`src/rtl/down_timer8b_pkg.sv`:
```
// -----------------------------------------------------------------------------
// down_timer8b_pkg
// Shared definitions for the down_timer8b slice: data width, FSM state
// encoding and the prescaler width helper used by tick_gen.
// -----------------------------------------------------------------------------
package down_timer8b_pkg;

  localparam int TIMER_W = 8;

  // 2'b11 is not a legal state; the FSM recovers from it to IDLE.
  typedef enum logic [1:0] {
    ST_IDLE = 2'b00,
    ST_RUN  = 2'b01,
    ST_DONE = 2'b10
  } state_e;

  // Prescaler counter width: clog2(PRESCALE), never narrower than one bit.
  function automatic int prescale_w(input int prescale);
    return (prescale > 1) ? $clog2(prescale) : 1;
  endfunction

endpackage

```
`src/rtl/decrementer8b.sv`:
```
// -----------------------------------------------------------------------------
// decrementer8b
// Combinational 8-bit decrement-by-one.
// Ports:
//   a      in  8  operand
//   d      out 8  a - 1 (wraps 0x00 -> 0xFF)
//   borrow out 1  high when a == 0x00
// -----------------------------------------------------------------------------
module decrementer8b (
  input  logic [7:0] a,
  output logic [7:0] d,
  output logic       borrow
);

  always_comb begin
    {borrow, d} = {1'b0, a} - 9'd1;
  end

endmodule

```
`src/rtl/down_timer8b_tick_gen.sv`:
```
// -----------------------------------------------------------------------------
// tick_gen
// Prescaler for down_timer8b: emits one tick every PRESCALE enabled,
// non-held cycles.
// Ports:
//   clk   in  1  system clock
//   rst   in  1  synchronous active-high reset
//   clr   in  1  force the prescaler back to zero
//   en    in  1  counting enabled (timer is running)
//   hold  in  1  freeze the prescaler and suppress the tick
//   tick  out 1  combinational tick, high in the last prescaler slot
// -----------------------------------------------------------------------------
module tick_gen
  import down_timer8b_pkg::*;
#(
  parameter int PRESCALE = 1
) (
  input  logic clk,
  input  logic rst,
  input  logic clr,
  input  logic en,
  input  logic hold,
  output logic tick
);

  localparam int            PW   = prescale_w(PRESCALE);
  localparam logic [PW-1:0] LAST = PW'(PRESCALE - 1);

  logic [PW-1:0] pre_q, pre_d;

  always_comb begin
    tick  = en && !hold && (pre_q == LAST);
    pre_d = pre_q;
    if (clr) begin
      pre_d = '0;
    end else if (en) begin
      if (tick) begin
        pre_d = '0;
      end else if (!hold) begin
        pre_d = pre_q + PW'(1);
      end
    end
  end

  always_ff @(posedge clk) begin
    if (rst) begin
      pre_q <= '0;
    end else begin
      pre_q <= pre_d;
    end
  end

endmodule

```
`src/rtl/down_timer8b.sv`:
```
// -----------------------------------------------------------------------------
// down_timer8b
// Loadable 8-bit count-down timer around decrementer8b, with a prescaled
// tick, start/pause/done handshake, single-step in IDLE and sticky underflow.
// Optional build macro: DOWN_TIMER8B_AUTO_RELOAD_EN adds a reload register
// (captured on every load) that restarts the countdown instead of finishing.
// Ports:
//   clk       in  1  system clock
//   rst       in  1  synchronous active-high reset
//   load      in  1  write load_val into count (priority below rst)
//   load_val  in  8  value written on load
//   start     in  1  begin countdown (IDLE only)
//   pause     in  1  freeze count and prescaler while running
//   step      in  1  single decrement in IDLE, wrap allowed
//   count     out 8  current count
//   busy      out 1  high while running
//   done      out 1  one-cycle completion pulse
//   underflow out 1  sticky: a committed decrement borrowed
// -----------------------------------------------------------------------------
module down_timer8b
  import down_timer8b_pkg::*;
#(
  parameter int PRESCALE = 1
) (
  input  logic               clk,
  input  logic               rst,
  input  logic               load,
  input  logic [TIMER_W-1:0] load_val,
  input  logic               start,
  input  logic               pause,
  input  logic               step,
  output logic [TIMER_W-1:0] count,
  output logic               busy,
  output logic               done,
  output logic               underflow
);

  state_e             state_q, state_d;
  logic [TIMER_W-1:0] count_q, count_d;
  logic               busy_q, busy_d;
  logic               done_q, done_d;
  logic               unf_q, unf_d;
  logic               pre_clr;
  logic               tick;
  logic [TIMER_W-1:0] dec_d;
  logic               dec_borrow;
`ifdef DOWN_TIMER8B_AUTO_RELOAD_EN
  logic [TIMER_W-1:0] reload_q, reload_d;
`endif

  decrementer8b u_dec (
    .a      (count_q),
    .d      (dec_d),
    .borrow (dec_borrow)
  );

  tick_gen #(.PRESCALE(PRESCALE)) u_tick (
    .clk  (clk),
    .rst  (rst),
    .clr  (pre_clr),
    .en   (state_q == ST_RUN),
    .hold (pause),
    .tick (tick)
  );

  always_comb begin
    state_d = state_q;
    count_d = count_q;
    unf_d   = unf_q;
    pre_clr = 1'b0;
    done_d  = 1'b0;
`ifdef DOWN_TIMER8B_AUTO_RELOAD_EN
    reload_d = load ? load_val : reload_q;
`endif
    case (state_q)
      ST_IDLE: begin
        if (load) begin
          count_d = load_val;
          unf_d   = 1'b0;
        end else if (start) begin
          pre_clr = 1'b1;
          // Starting from zero skips the countdown and finishes immediately.
          state_d = (count_q != '0) ? ST_RUN : ST_DONE;
        end else if (step) begin
          count_d = dec_d;
          unf_d   = unf_q | dec_borrow;
        end
      end
      ST_RUN: begin
        if (load) begin
          // Abort: no done pulse.
          count_d = load_val;
          state_d = ST_IDLE;
        end else if (tick) begin
          count_d = dec_d;
          unf_d   = unf_q | dec_borrow;
          if (count_q == TIMER_W'(1)) begin
`ifdef DOWN_TIMER8B_AUTO_RELOAD_EN
            if (reload_q != '0) begin
              // Restart in place: pulse done but never leave RUN.
              count_d = reload_q;
              done_d  = 1'b1;
            end else begin
              state_d = ST_DONE;
            end
`else
            state_d = ST_DONE;
`endif
          end
        end
      end
      ST_DONE: begin
        state_d = ST_IDLE;
        if (load) begin
          count_d = load_val;
        end
      end
      default: begin
        state_d = ST_IDLE;
      end
    endcase
    busy_d = (state_d == ST_RUN);
    done_d = done_d | (state_d == ST_DONE);
  end

  always_ff @(posedge clk) begin
    if (rst) begin
      state_q  <= ST_IDLE;
      count_q  <= '0;
      busy_q   <= 1'b0;
      done_q   <= 1'b0;
      unf_q    <= 1'b0;
`ifdef DOWN_TIMER8B_AUTO_RELOAD_EN
      reload_q <= '0;
`endif
    end else begin
      state_q  <= state_d;
      count_q  <= count_d;
      busy_q   <= busy_d;
      done_q   <= done_d;
      unf_q    <= unf_d;
`ifdef DOWN_TIMER8B_AUTO_RELOAD_EN
      reload_q <= reload_d;
`endif
    end
  end

  assign count     = count_q;
  assign busy      = busy_q;
  assign done      = done_q;
  assign underflow = unf_q;

endmodule
```
`config.mk`:
```
export PLATFORM = ihp-sg13g2
export DESIGN_NAME = down_timer8b
export DESIGN_NICKNAME = d
export VERILOG_FILES = /design/src/rtl/down_timer8b_pkg.sv /design/src/rtl/decrementer8b.sv /design/src/rtl/down_timer8b_tick_gen.sv /design/src/rtl/down_timer8b.sv
export SDC_FILE = /design/constraint.sdc
export NUM_CORES = 1
export LEC_CHECK = 0
export BUFFER_PORTS_ARGS = -buffer_cell sg13g2_buf_2
export CORE_AREA = 25 25 88 91
export CTS_CLUSTER_DIAMETER = 120
export DETAILED_ROUTE_END_ITERATION = 12
export DIE_AREA = 0 0 113 116
export PLACE_DENSITY = 0.68
export REMOVE_ABC_BUFFERS = 1
export SLEW_MARGIN = 20
export SYNTH_ARGS = -nofsm -noshare
export SYNTH_HDL_FRONTEND = slang
export SYNTH_SLANG_ARGS = --single-unit
```
`constraint.sdc`:
```
create_clock -name clk -period 1.45 [get_ports clk]
set_input_delay 0.0725 -clock clk [delete_from_list [all_inputs] [get_ports clk]]
set_output_delay 0.0725 -clock clk [all_outputs]
set_load 0.03 [all_outputs]
```
======== After elaboration in Yosys (flattened, before gate mapping) ========
Cells that the tools add are included.
operators by class
  equality and inequality tests ........... 12
  mux-type cells .......................... 25
  add/subtract/negate cells ............... 2
  reductions and logical operators ........ 11
  bitwise gates (word level) .............. 2
operators with widths
  operator               count
  $mux W8                6
  $pmux W8 S3            1
  $mux W2                6
  $mux W1                10
  $reduce_and A5 Y1      2
  $ne A3 B3 Y1 const B   3
  $sub A8 B1 Y9 const B  1
  $eq A8 B1 Y1 const B   1
  $reduce_bool A8 Y1     1
  $ne A2 B2 Y1 const B   3
  $eq A2 B1 Y1 const B   2
  $eq A2 B2 Y1 const B   2
  $pmux W2 S2            1
  $reduce_bool A3 Y1     1
  $logic_and A1 B1 Y1    2
  $logic_not A2 Y1       1
  $ne A2 B1 Y1 const B   1
  $pmux W1 S2            1
  $reduce_and A2 Y1      1
  $reduce_bool A2 Y1     1
  $reduce_or A2 Y1       1
  $add A1 B1 Y1 const B  1
  $logic_not A1 Y1       1
  $not A1 Y1             1
  $or A1 B1 Y1           1
storage, ports and cells
  output and inout bits ................... 11
  word-level logic and storage cells ...... 58
  input bits .............................. 14
  bits in registers ....................... 14

======== Logic depth before layout (Yosys ltp) ========
Gate-level depths: netlist of run 1.
  depth after elaboration ................. 7
  gate-level depth with buffers ........... 6
  mapped depth without buffers ............ 4

======== Modules after synthesis ========
Synthesis of run 1 repeated with hierarchy kept, for this count alone.
second synthesis, totals
  cells, all modules ...................... 108
  area, all modules ....................... 1582.1 µm²
by module, submodules not included
  module         instances  area an instance (µm²)  sequential area each (µm²)  cells each
  down_timer8b   1          1291.8                  538.9                       86
  decrementer8b  1          185.1                   0.0                         16
  tick_gen       1          105.2                   49.0                        6

======== Least setup slack after synthesis of run 1 ========
OpenSTA, ideal clock, no wires.
  path kind ............................... reg2reg
  start point ............................. register count_q[0], in the netlist count[0]
  end point ............................... register unf_q, in the netlist underflow
  path buffers ............................ 0
  setup time .............................. 0.138 ns
  cell stages (with the launch flop) ...... 5
  required time ........................... 1.312 ns
  period minus slack after synthesis ...... 1.158 ns
  path slack .............................. 0.292 ns
  arrival time ............................ 1.020 ns
  cells stage by stage .................... dfrbpq_1 > nor4_2 > nand2_2 > or4_1 > a221oi_1
between the ends
  cells in the longest elaborated chain, start to end .. 6
  elaborated cells between the ends (all ways) .. 8
  classes of those cells .................. 1 x add/sub; 6 x mux; 1 x bitwise
ends and longest elaborated chain
  item                    line                                    text
  from (decl)             down_timer8b.sv:39                      logic [TIMER_W-1:0] count_q, count_d;
  from (signal assigned)  down_timer8b.sv:138                     count_q <= count_d;
  $sub A8 B1 Y9 *         decrementer8b.sv:16                     {borrow, d} = {1'b0, a} - 9'd1;
  $or A1 B1 Y1 *          down_timer8b.sv:86, down_timer8b.sv:96
  $mux W1                 down_timer8b.sv:84                      end else if (step) begin
  $mux W1                 down_timer8b.sv:80                      end else if (start) begin
  $mux W1                 down_timer8b.sv:77                      if (load) begin
  $pmux W1 S2 *           down_timer8b.sv:75                      case (state_q)
  to (signal assigned)    down_timer8b.sv:141                     unf_q <= unf_d;
  to (decl)               down_timer8b.sv:42                      logic unf_q, unf_d;
Every way passes the cells marked *; elsewhere a longest branch is shown, timed or not. The select of a mux whose other input is x is not followed.
A chain may end at the register's enable or synchronous reset.

==> results.sh, run 1 <==
export IMPL_status="completed"
export IMPL_arrival_ps=1350
export IMPL_synth_seq_cells=12
export IMPL_cts_buffer_depth=2
export IMPL_core_area_um2=4010
export IMPL_grt_busiest_layer="Metal2"
export IMPL_setup_tns_ps=0
export IMPL_num_vias=1040
export IMPL_crit_family="compound AO/OA/AOI/OAI gates"
export IMPL_drc=0
export IMPL_synth_largest_area_cell="dfrbpq_1"
export IMPL_tritoncts="done"
export IMPL_grt_usage_pct=4.23
export IMPL_clock_fmax_mhz=774
export IMPL_post_route_period_util_pct=89.0
export IMPL_skew_ps=0.258
export IMPL_netlist_area_um2=1680
export IMPL_seq_area_frac_synth_pct=35.0
export IMPL_dp_cells=161
export IMPL_drtIter0Drc=105
export IMPL_die_h_um=116
export IMPL_dp_slack_ps=202
export IMPL_worstSetupPathType="register to register"
export IMPL_critPathCaptureType="register"
export IMPL_cts_sinks=12
export IMPL_regToRegStartpoint="done"
export IMPL_yosys_top_cells_count="o21ai_1, a221oi_1, dfrbpq_1"
export IMPL_grt_max_degree=9
export IMPL_grt_pass1_wl_mm=6.23
export IMPL_startpoint="done"
export IMPL_path_buf_inv=2
export IMPL_total_power_uw=906
export IMPL_power_density_nw_per_um2=445
export IMPL_die_width_um=113
export IMPL_grt_pass1_vias=1001
export IMPL_num_tap_cells=0
export IMPL_cp_start_kind="register"
export IMPL_cpMaxStageDelayCell="dfrbpq_1"
export IMPL_cts_resized=0
export IMPL_hold_class="input port to register"
export IMPL_nets=180
export IMPL_fin_ws_ps=159
export IMPL_tightest_slew_ps=317
export IMPL_vias_per_cell=6.34
export IMPL_synth_most_common_cell="o21ai_1"
export IMPL_rsz0062_at_grt="false"
export IMPL_ant_nets=0
export IMPL_cts_root_buf="buf_2"
export IMPL_clk_latency_ps=170
export IMPL_slew_viol_final=0
export IMPL_dr_pass1_iters=4
export IMPL_synth_top_area_share_pct=35.0
export IMPL_p_leak_nw=128
export IMPL_use_metal4_pct=0
export IMPL_gr_total_overflow=0
export IMPL_diodes=0
export IMPL_wl_per_cell_um=23.4
export IMPL_cp_required_ps=1510
export IMPL_gr_usage_metal2_pct=10.9
export IMPL_num_rows=17
export IMPL_cts_htree_levels=1
export IMPL_cts_hold_buf=0
export IMPL_finalWeightedCongestion=0.514
export IMPL_numCtsBuffers=3
export IMPL_peakVddDrop_mv=3.61
export IMPL_synth_flop_cell="dfrbpq_1"
export IMPL_min_period_ps=1290
export IMPL_post_cts_setup_buffers=0
export IMPL_rrSetupSlack_ps=160
export IMPL_synthTopCellsByArea="dfrbpq_1, a221oi_1, a21o_1"
export IMPL_cp_common_cell="buf_1"
export IMPL_min_from="rst"
export IMPL_drv_fanout=0
export IMPL_path_cells="buf_1 > nor2b_1 > buf_1 > o21ai_1 > a221oi_1 > a21o_1"
export IMPL_initial_core_util_pct=41.9
export IMPL_wirelength_mm=3.84
export IMPL_postSynthCellCount=122
export IMPL_drive_gt1_share_pct=18.9
export IMPL_metal3_usage_pct=6.44
export IMPL_syn_area_per_cell_um2=13.8
export IMPL_path_clk_slew_ps=70
export IMPL_pin_count=25
export IMPL_ys_types=24
export IMPL_port_buffers=24
export IMPL_antenna_found_initial=0
export IMPL_hpwlAfterDp_mm=3.14
export IMPL_layout_cells_non_filler=164
export IMPL_critical_path_max_stage_delay_ps=250
export IMPL_crit_fanout=6
export IMPL_relSlewSlack_pct=87.4
export IMPL_timing_hold_ws_ps=52.2
export IMPL_nFillCells=252
export IMPL_maxCapViolCount=0
export IMPL_area_growth_pct=21.1
export IMPL_dieArea_um2=13100
export IMPL_hold_viol_final=0
export IMPL_yosysWarnings=1
export IMPL_setup_viol=0
[layer usage]
metal | routed length (µm) | share of wire [%] | vias to the layer above
Metal3 | 1640 | 43 | 31
Metal4 | 145 | 3.8 | 0
Metal1 | - | - | 537
Metal2 | 2050 | 53 | 472
Metal5 | 0 | 0 | -
[report_power, final]
group	internal (mW)	total, mW	switching, mW
Combinational	0.116	0.277	0.161
Sequential	0.490	0.515	0.0249
Clock	0.0417	0.115	0.0729
Total	0.648	0.906	0.258
[per-stage QoR]
| stage | instance area (µm²) | util (%) |
|---|---|---|
| after floorplan | 1690 | - |
| after global placement | 2010 | 50.0 |
| after detailed placement | 2010 | 50.0 |
| after CTS | 2030 | 50.7 |
| after global routing | 2030 | 50.7 |
| final | 2030 | 50.7 |
[final timing paths]
| check | end | depth (start not counted) |
|---|---|---|
| worst max-delay path | count[1] | 6 |
| worst min-delay path | count[0] | 2 |
| worst max register to register | count[1] | 6 |
| worst min register to register | underflow | 2 |
[cells in the final DEF (no fill, tap or decap)]
cell and count:
a21o_1 11, a21oi_1 6, a221oi_1 12, and3_1 1, buf_1 12, buf_2 28, dfrbpq_1 12, inv_1 8
nand2_1 2, nand2_2 1, nand2b_1 3, nand3_1 4, nand4_1 5, nor2_1 9, nor2b_1 11, nor3_1 3
nor4_1 2, nor4_2 1, o21ai_1 15, or2_1 1, or3_1 2, or3_2 1, or4_1 2, tiehi 12
[worst reg2reg max path, stage by stage (launching register included)]
cell      delay, ps
dfrbpq_1        250
buf_1           130
nor2b_1         230
buf_1           170
o21ai_1          90
a221oi_1        190
a21o_1          110
[final cells by class]
type	count	area [µm²]	area share [%]
inverter	8	43.5	2.14
timing repair buffer	37	314	15.4
clock buffer	3	27.2	1.34
multi-input combinational	92	974	47.9
sequential	12	588	28.9
tie	12	87.1	4.28
[logic make-up (layout without fill, tap and decap cells)]
| logic type | after synthesis | after routing | share of synthesized area [%] |
|---|---|---|---|
| flip-flops | 12 | 12 | 35.0 |
| AO/OA/AOI/OAI | 44 | 44 | 30.0 |
| AND/OR/NAND/NOR | 48 | 48 | 28.0 |
| other | 1 | 12 | 0.432 |
| buffers and inverters | 17 | 48 | 6.59 |
[flip-flops by register name, indices dropped and copies added (netlist names)]
register and flops:
underflow 1, done 1, busy 1, count 8, u_tick.pre_q 1
Note: power is estimated with default switching activity, not from simulation.
==> run 2, diff against run 1 <==
Settings changed: REMOVE_ABC_BUFFERS 1 to not set.
==> results.sh, run 2 (synthesized netlist as in run 1, its figures left out) <==
export IMPL_arrival_ps=1260
export IMPL_die_width_um=113
export IMPL_peakVddDrop_mv=6.48
export IMPL_design_area_um2=2030
export IMPL_gr_total_overflow=0
export IMPL_tightest_slew_ps=337
export IMPL_dr_pass1_iters=4
export IMPL_min_from="rst"
export IMPL_rsz0062_at_grt="false"
export IMPL_cts_root_buf="buf_2"
export IMPL_dieArea_um2=13100
export IMPL_status="completed"
export IMPL_hold_class="input port to register"
export IMPL_maxCapViolCount=0
export IMPL_power_density_nw_per_um2=446
export IMPL_post_cts_setup_buffers=0
export IMPL_utilization_pct=50.6
export IMPL_cts_htree_levels=1
export IMPL_most_common_layout_cells="buf_2, o21ai_1, a221oi_1, dfrbpq_1, tiehi"
export IMPL_wirelength_mm=3.84
export IMPL_worstSetupPathType="register to register"
export IMPL_wl_per_cell_um=23.5
export IMPL_largest_register_ff_count=8
export IMPL_cpMaxStageDelayCell="dfrbpq_1"
export IMPL_critPathCaptureType="register"
export IMPL_dp_cells=160
export IMPL_pin_count=25
export IMPL_layout_cells_non_filler=163
export IMPL_timing_hold_ws_ps=48.2
export IMPL_num_tap_cells=0
export IMPL_vias_per_cell=6.08
export IMPL_cp_required_ps=1520
export IMPL_post_route_period_util_pct=82.7
export IMPL_regToRegStartpoint="count[0]"
export IMPL_path_buf_inv=1
export IMPL_drive_gt1_share_pct=19.6
export IMPL_cp_depth=5
export IMPL_hold_viol_final=0
export IMPL_grt_pass1_wl_mm=6.26
export IMPL_num_rows=17
export IMPL_antenna_found_initial=0
export IMPL_clk_latency_ps=170
export IMPL_relSlewSlack_pct=86.6
export IMPL_cts_hold_buf=0
export IMPL_endpoint="count[6]"
export IMPL_diodes=0
export IMPL_tritoncts="done"
export IMPL_min_period_ps=1200
export IMPL_die_h_um=116
export IMPL_total_power_uw=905
export IMPL_initial_core_util_pct=41.9
export IMPL_port_buffers=24
export IMPL_path_cells="nor4_2 > buf_1 > nand4_1 > a221oi_1 > a21o_1"
export IMPL_clock_fmax_mhz=834
export IMPL_critical_path_max_stage_delay_ps=250
export IMPL_hpwlAfterDp_mm=3.11
export IMPL_drtIter0Drc=44
export IMPL_startpoint="count[0]"
export IMPL_rrSetupSlack_ps=250
export IMPL_nets=179
export IMPL_skew_ps=2.89
export IMPL_setup_viol=0
export IMPL_core_area_um2=4010
export IMPL_numCtsBuffers=3
export IMPL_crit_family="simple AND/OR/NAND/NOR gates"
export IMPL_fin_ws_ps=251
export IMPL_num_vias=991
export IMPL_r2r_end="count[6]"
export IMPL_path_clk_slew_ps=80
export IMPL_grt_max_degree=9
export IMPL_cts_buffer_depth=2
export IMPL_cts_sinks=12
export IMPL_p_leak_nw=127
export IMPL_drc=0
export IMPL_slew_viol_final=0
export IMPL_finalWeightedCongestion=0.478
export IMPL_crit_fanout=8
export IMPL_area_growth_pct=20.7
export IMPL_cts_resized=0
export IMPL_dp_slack_ps=280
export IMPL_grt_usage_pct=4.17
export IMPL_drv_fanout=0
export IMPL_final_common_cell="buf_2"
export IMPL_setup_tns_ps=0
export IMPL_cp_start_kind="register"
export IMPL_dpl_cell_area_um2=2000
export IMPL_grt_pass1_vias=1030
export IMPL_nFillCells=267
export IMPL_reg2reg_depth=5
export IMPL_ant_nets=0
run 2: where the power goes:
group	internal, mW	switching [mW]
logic	0.116	0.158
clock network	0.0417	0.0734
registers	0.490	0.0260
total	0.647	0.258
run 2: how the worst min path moves through the flow:
stage	endpoint	slack (ps)	cells past startpoint
6_report	count[0]	50	2
2_1_floorplan	u_tick.pre_q	190	2
3_3_place_gp	count[0]	230	2
5_1_grt	count[0]	40	2
3_5_place_dp	count[0]	240	2
4_1_cts	count[0]	50	2
run 2: worst register-to-register path, delay by kind of cell, from the launching register on:
kind / cells / stage delay (ps)
compound gates: 2 / 250
buf+inv: 1 / 200
flops: 1 / 250
simple gates: 2 / 390
run 2: area by class of cell:
type / count / area (µm²) / share of cell area (%)
tie: 12 / 87.1 / 4.29
inverter: 8 / 43.5 / 2.15
timing repair buffer: 36 / 308 / 15.2
multi-input combinational: 92 / 974 / 48.0
clock buffer: 3 / 27.2 / 1.34
sequential: 12 / 588 / 29.0
run 2: routing by layer:
layer | routed length, µm | share of wire (%) | global-route usage, %
Metal2 | 2140 | 56 | 10.7
Metal3 | 1630 | 42 | 6.44
Metal4 | 58 | 1.5 | 0
Metal5 | 7 | 0.18 | 0
==> run 3, diff against run 2 <==
Settings changed: ABC_AREA set to 1, PLACE_DENSITY 0.68 to 0.65.
Clock period 1.45 ns to 1 ns, I/O delays scaled along.
==> results.sh, run 3 <==
export IMPL_status="completed"
export IMPL_internal_power_uw=912
export IMPL_drv_fanout=0
export IMPL_sequentialPowerShare_pct=58.2
export IMPL_numCtsBuffers=3
export IMPL_utilization_pct=48.0
export IMPL_crit_fanout=7
export IMPL_regToRegStartpoint="busy"
export IMPL_ant_nets=0
export IMPL_path_clk_slew_ps=70
export IMPL_min_period_ps=972
export IMPL_cp_required_ps=1060
export IMPL_dpl_cell_area_um2=1850
export IMPL_yosysWarnings=1
export IMPL_power_density_nw_per_um2=647
export IMPL_p_leak_nw=135
export IMPL_drtIter0Drc=75
export IMPL_postSynthCellCount=118
export IMPL_hpwlAfterDp_mm=2.74
export IMPL_timing_hold_ws_ps=54.4
export IMPL_synth_most_common_cell="nand2_1"
export IMPL_synth_largest_area_cell="dfrbpq_1"
export IMPL_power_switching_uw=331
export IMPL_hold_class="input port to register"
export IMPL_r2r_end="count[6]"
export IMPL_largest_register_ff_count=8
export IMPL_hold_viol_final=0
export IMPL_switching_share_pct=26.6
export IMPL_dr_pass1_iters=4
export IMPL_cts_htree_levels=1
export IMPL_use_metal4_pct=0
export IMPL_antenna_found_initial=0
export IMPL_netlist_area_um2=1480
export IMPL_final_common_cell="buf_2"
export IMPL_metal2_length_mm=1.71
export IMPL_dp_cells=164
export IMPL_gr_usage_metal2_pct=8.47
export IMPL_clock_fmax_mhz=1030
export IMPL_finalWeightedCongestion=0.499
export IMPL_arrival_ps=1030
export IMPL_die_width_um=113
export IMPL_grt_busiest_layer="Metal2"
export IMPL_wirelength_mm=3.23
export IMPL_reg2reg_depth=8
export IMPL_vias_per_cell=4.92
export IMPL_design_area_um2=1920
export IMPL_grt_usage_pct=3.47
export IMPL_grt_max_degree=9
export IMPL_synthTopCellsByArea="dfrbpq_1, nand2_1, nor2_1"
export IMPL_cts_sinks=12
export IMPL_setup_viol=0
export IMPL_dr_wl_metal4_um=82
export IMPL_combPwrFrac_pct=28.1
export IMPL_slew_viol_final=0
export IMPL_num_tap_cells=0
export IMPL_clk_latency_ps=170
export IMPL_pin_count=25
export IMPL_die_h_um=116
export IMPL_seq_area_frac_synth_pct=39.8
export IMPL_grt_pass1_vias=834
export IMPL_tritoncts="done"
export IMPL_yosys_top_cells_count="nand2_1, nor2_1, dfrbpq_1"
export IMPL_endpoint="count[6]"
export IMPL_setup_tns_ps=0
export IMPL_wl_per_cell_um=19.0
export IMPL_wl_metal3_mm=1.43
export IMPL_tightest_slew_ps=258
export IMPL_maxCapViolCount=0
export IMPL_num_rows=17
export IMPL_diodes=0
export IMPL_worstSetupPathType="register to register"
export IMPL_dieArea_um2=13100
export IMPL_area_growth_pct=30.1
export IMPL_metal3_usage_pct=5.66
export IMPL_relSlewSlack_pct=89.7
export IMPL_cts_buffer_depth=2
export IMPL_most_common_layout_cells="buf_2, nand2_1, nor2_1, buf_1, tiehi"
export IMPL_initial_core_util_pct=36.9
export IMPL_core_area_um2=4010
export IMPL_cts_root_buf="buf_2"
export IMPL_grt_pass1_wl_mm=5.08
export IMPL_syn_area_per_cell_um2=12.5
export IMPL_synth_top_area_share_pct=39.8
export IMPL_layout_cells_non_filler=170
export IMPL_critPathCaptureType="register"
export IMPL_synth_flop_cell="dfrbpq_1"
export IMPL_startpoint="busy"
export IMPL_peakVddDrop_mv=4.74
export IMPL_rsz0062_at_grt="true"
export IMPL_drive_gt1_share_pct=26.5
export IMPL_synth_seq_cells=12
export IMPL_cp_start_kind="register"
export IMPL_ys_types=20
export IMPL_power_frac_clock_pct=13.7
export IMPL_num_vias=837
export IMPL_cts_hold_buf=0
export IMPL_rrSetupSlack_ps=30
export IMPL_nets=185
export IMPL_drc=0
export IMPL_post_route_period_util_pct=97.2
export IMPL_gr_total_overflow=0
export IMPL_skew_ps=5.16
export IMPL_port_buffers=24
[run 3: metrics by stage]
step	power [mW]	worst slack, ps
detailed placement	1.08	3.97
floorplan	0.952	14.9
finish	1.24	28.2
CTS	1.24	3.66
global route	1.31	-77.2
global placement	1.07	57.7
[run 3: cells by family (layout without fill, tap and decap cells)]
group	after synthesis	in the layout	share of synthesized area [%]
AO/OA/AOI/OAI	17	17	11.2
buffers and inverters	14	55	6.50
other	1	12	0.491
AND/OR/NAND/NOR	73	73	41.1
XOR/XNOR	1	1	0.982
flip-flops	12	12	39.8
[run 3: worst min-delay path by stage]
| stage | startpoint | endpoint | slack (ps) | cells past startpoint |
|---|---|---|---|---|
| after floorplan | rst | count[6] | 100 | 1 |
| after global placement | rst | count[6] | 240 | 2 |
| after detailed placement | rst | count[6] | 250 | 2 |
| after CTS | rst | count[6] | 60 | 2 |
| after global routing | rst | count[6] | 50 | 2 |
| final | rst | count[6] | 50 | 2 |
[run 3: power by group through the flow]
stage | registers [mW] | logic [mW] | clock network, mW
global route | 0.726 | 0.390 | 0.199
global placement | 0.734 | 0.336 | 0
CTS | 0.722 | 0.341 | 0.178
floorplan | 0.782 | 0.171 | 0
detailed placement | 0.736 | 0.339 | 0
finish | 0.724 | 0.349 | 0.171
[run 3: timing repair]
item	in CTS	in global routing
setup buffers	0	2
gates cloned	0	0
pin swaps	0	3
endpoints found under the setup margin	4	10
gates resized for setup	1	5
hold endpoints to repair	0	0
[run 3: final cells by class]
type / count / area (µm²)
Inverter: 13 / 81.6
Clock buffer: 4 / 34.5
Multi-Input combinational cell: 91 / 807
Fill cell: 268 / 2090
Sequential cell: 12 / 591
Timing Repair Buffer: 38 / 321
Tie cell: 12 / 87.1
[run 3: worst max-delay path, stage by stage, from the launching register on]
cell and delay (ps):
dfrbpq_2 230, inv_4 40, nor2_2 50, nand3_1 100
nand2_2 70, nand2_2 140, nor2_2 90, nand2_1 70
a21oi_2 60
[run 3: layer usage]
metal	part of all wire [%]	vias up
Metal1	-	481
Metal2	53	339
Metal4	2.5	0
Metal5	0	-
Metal3	44	17
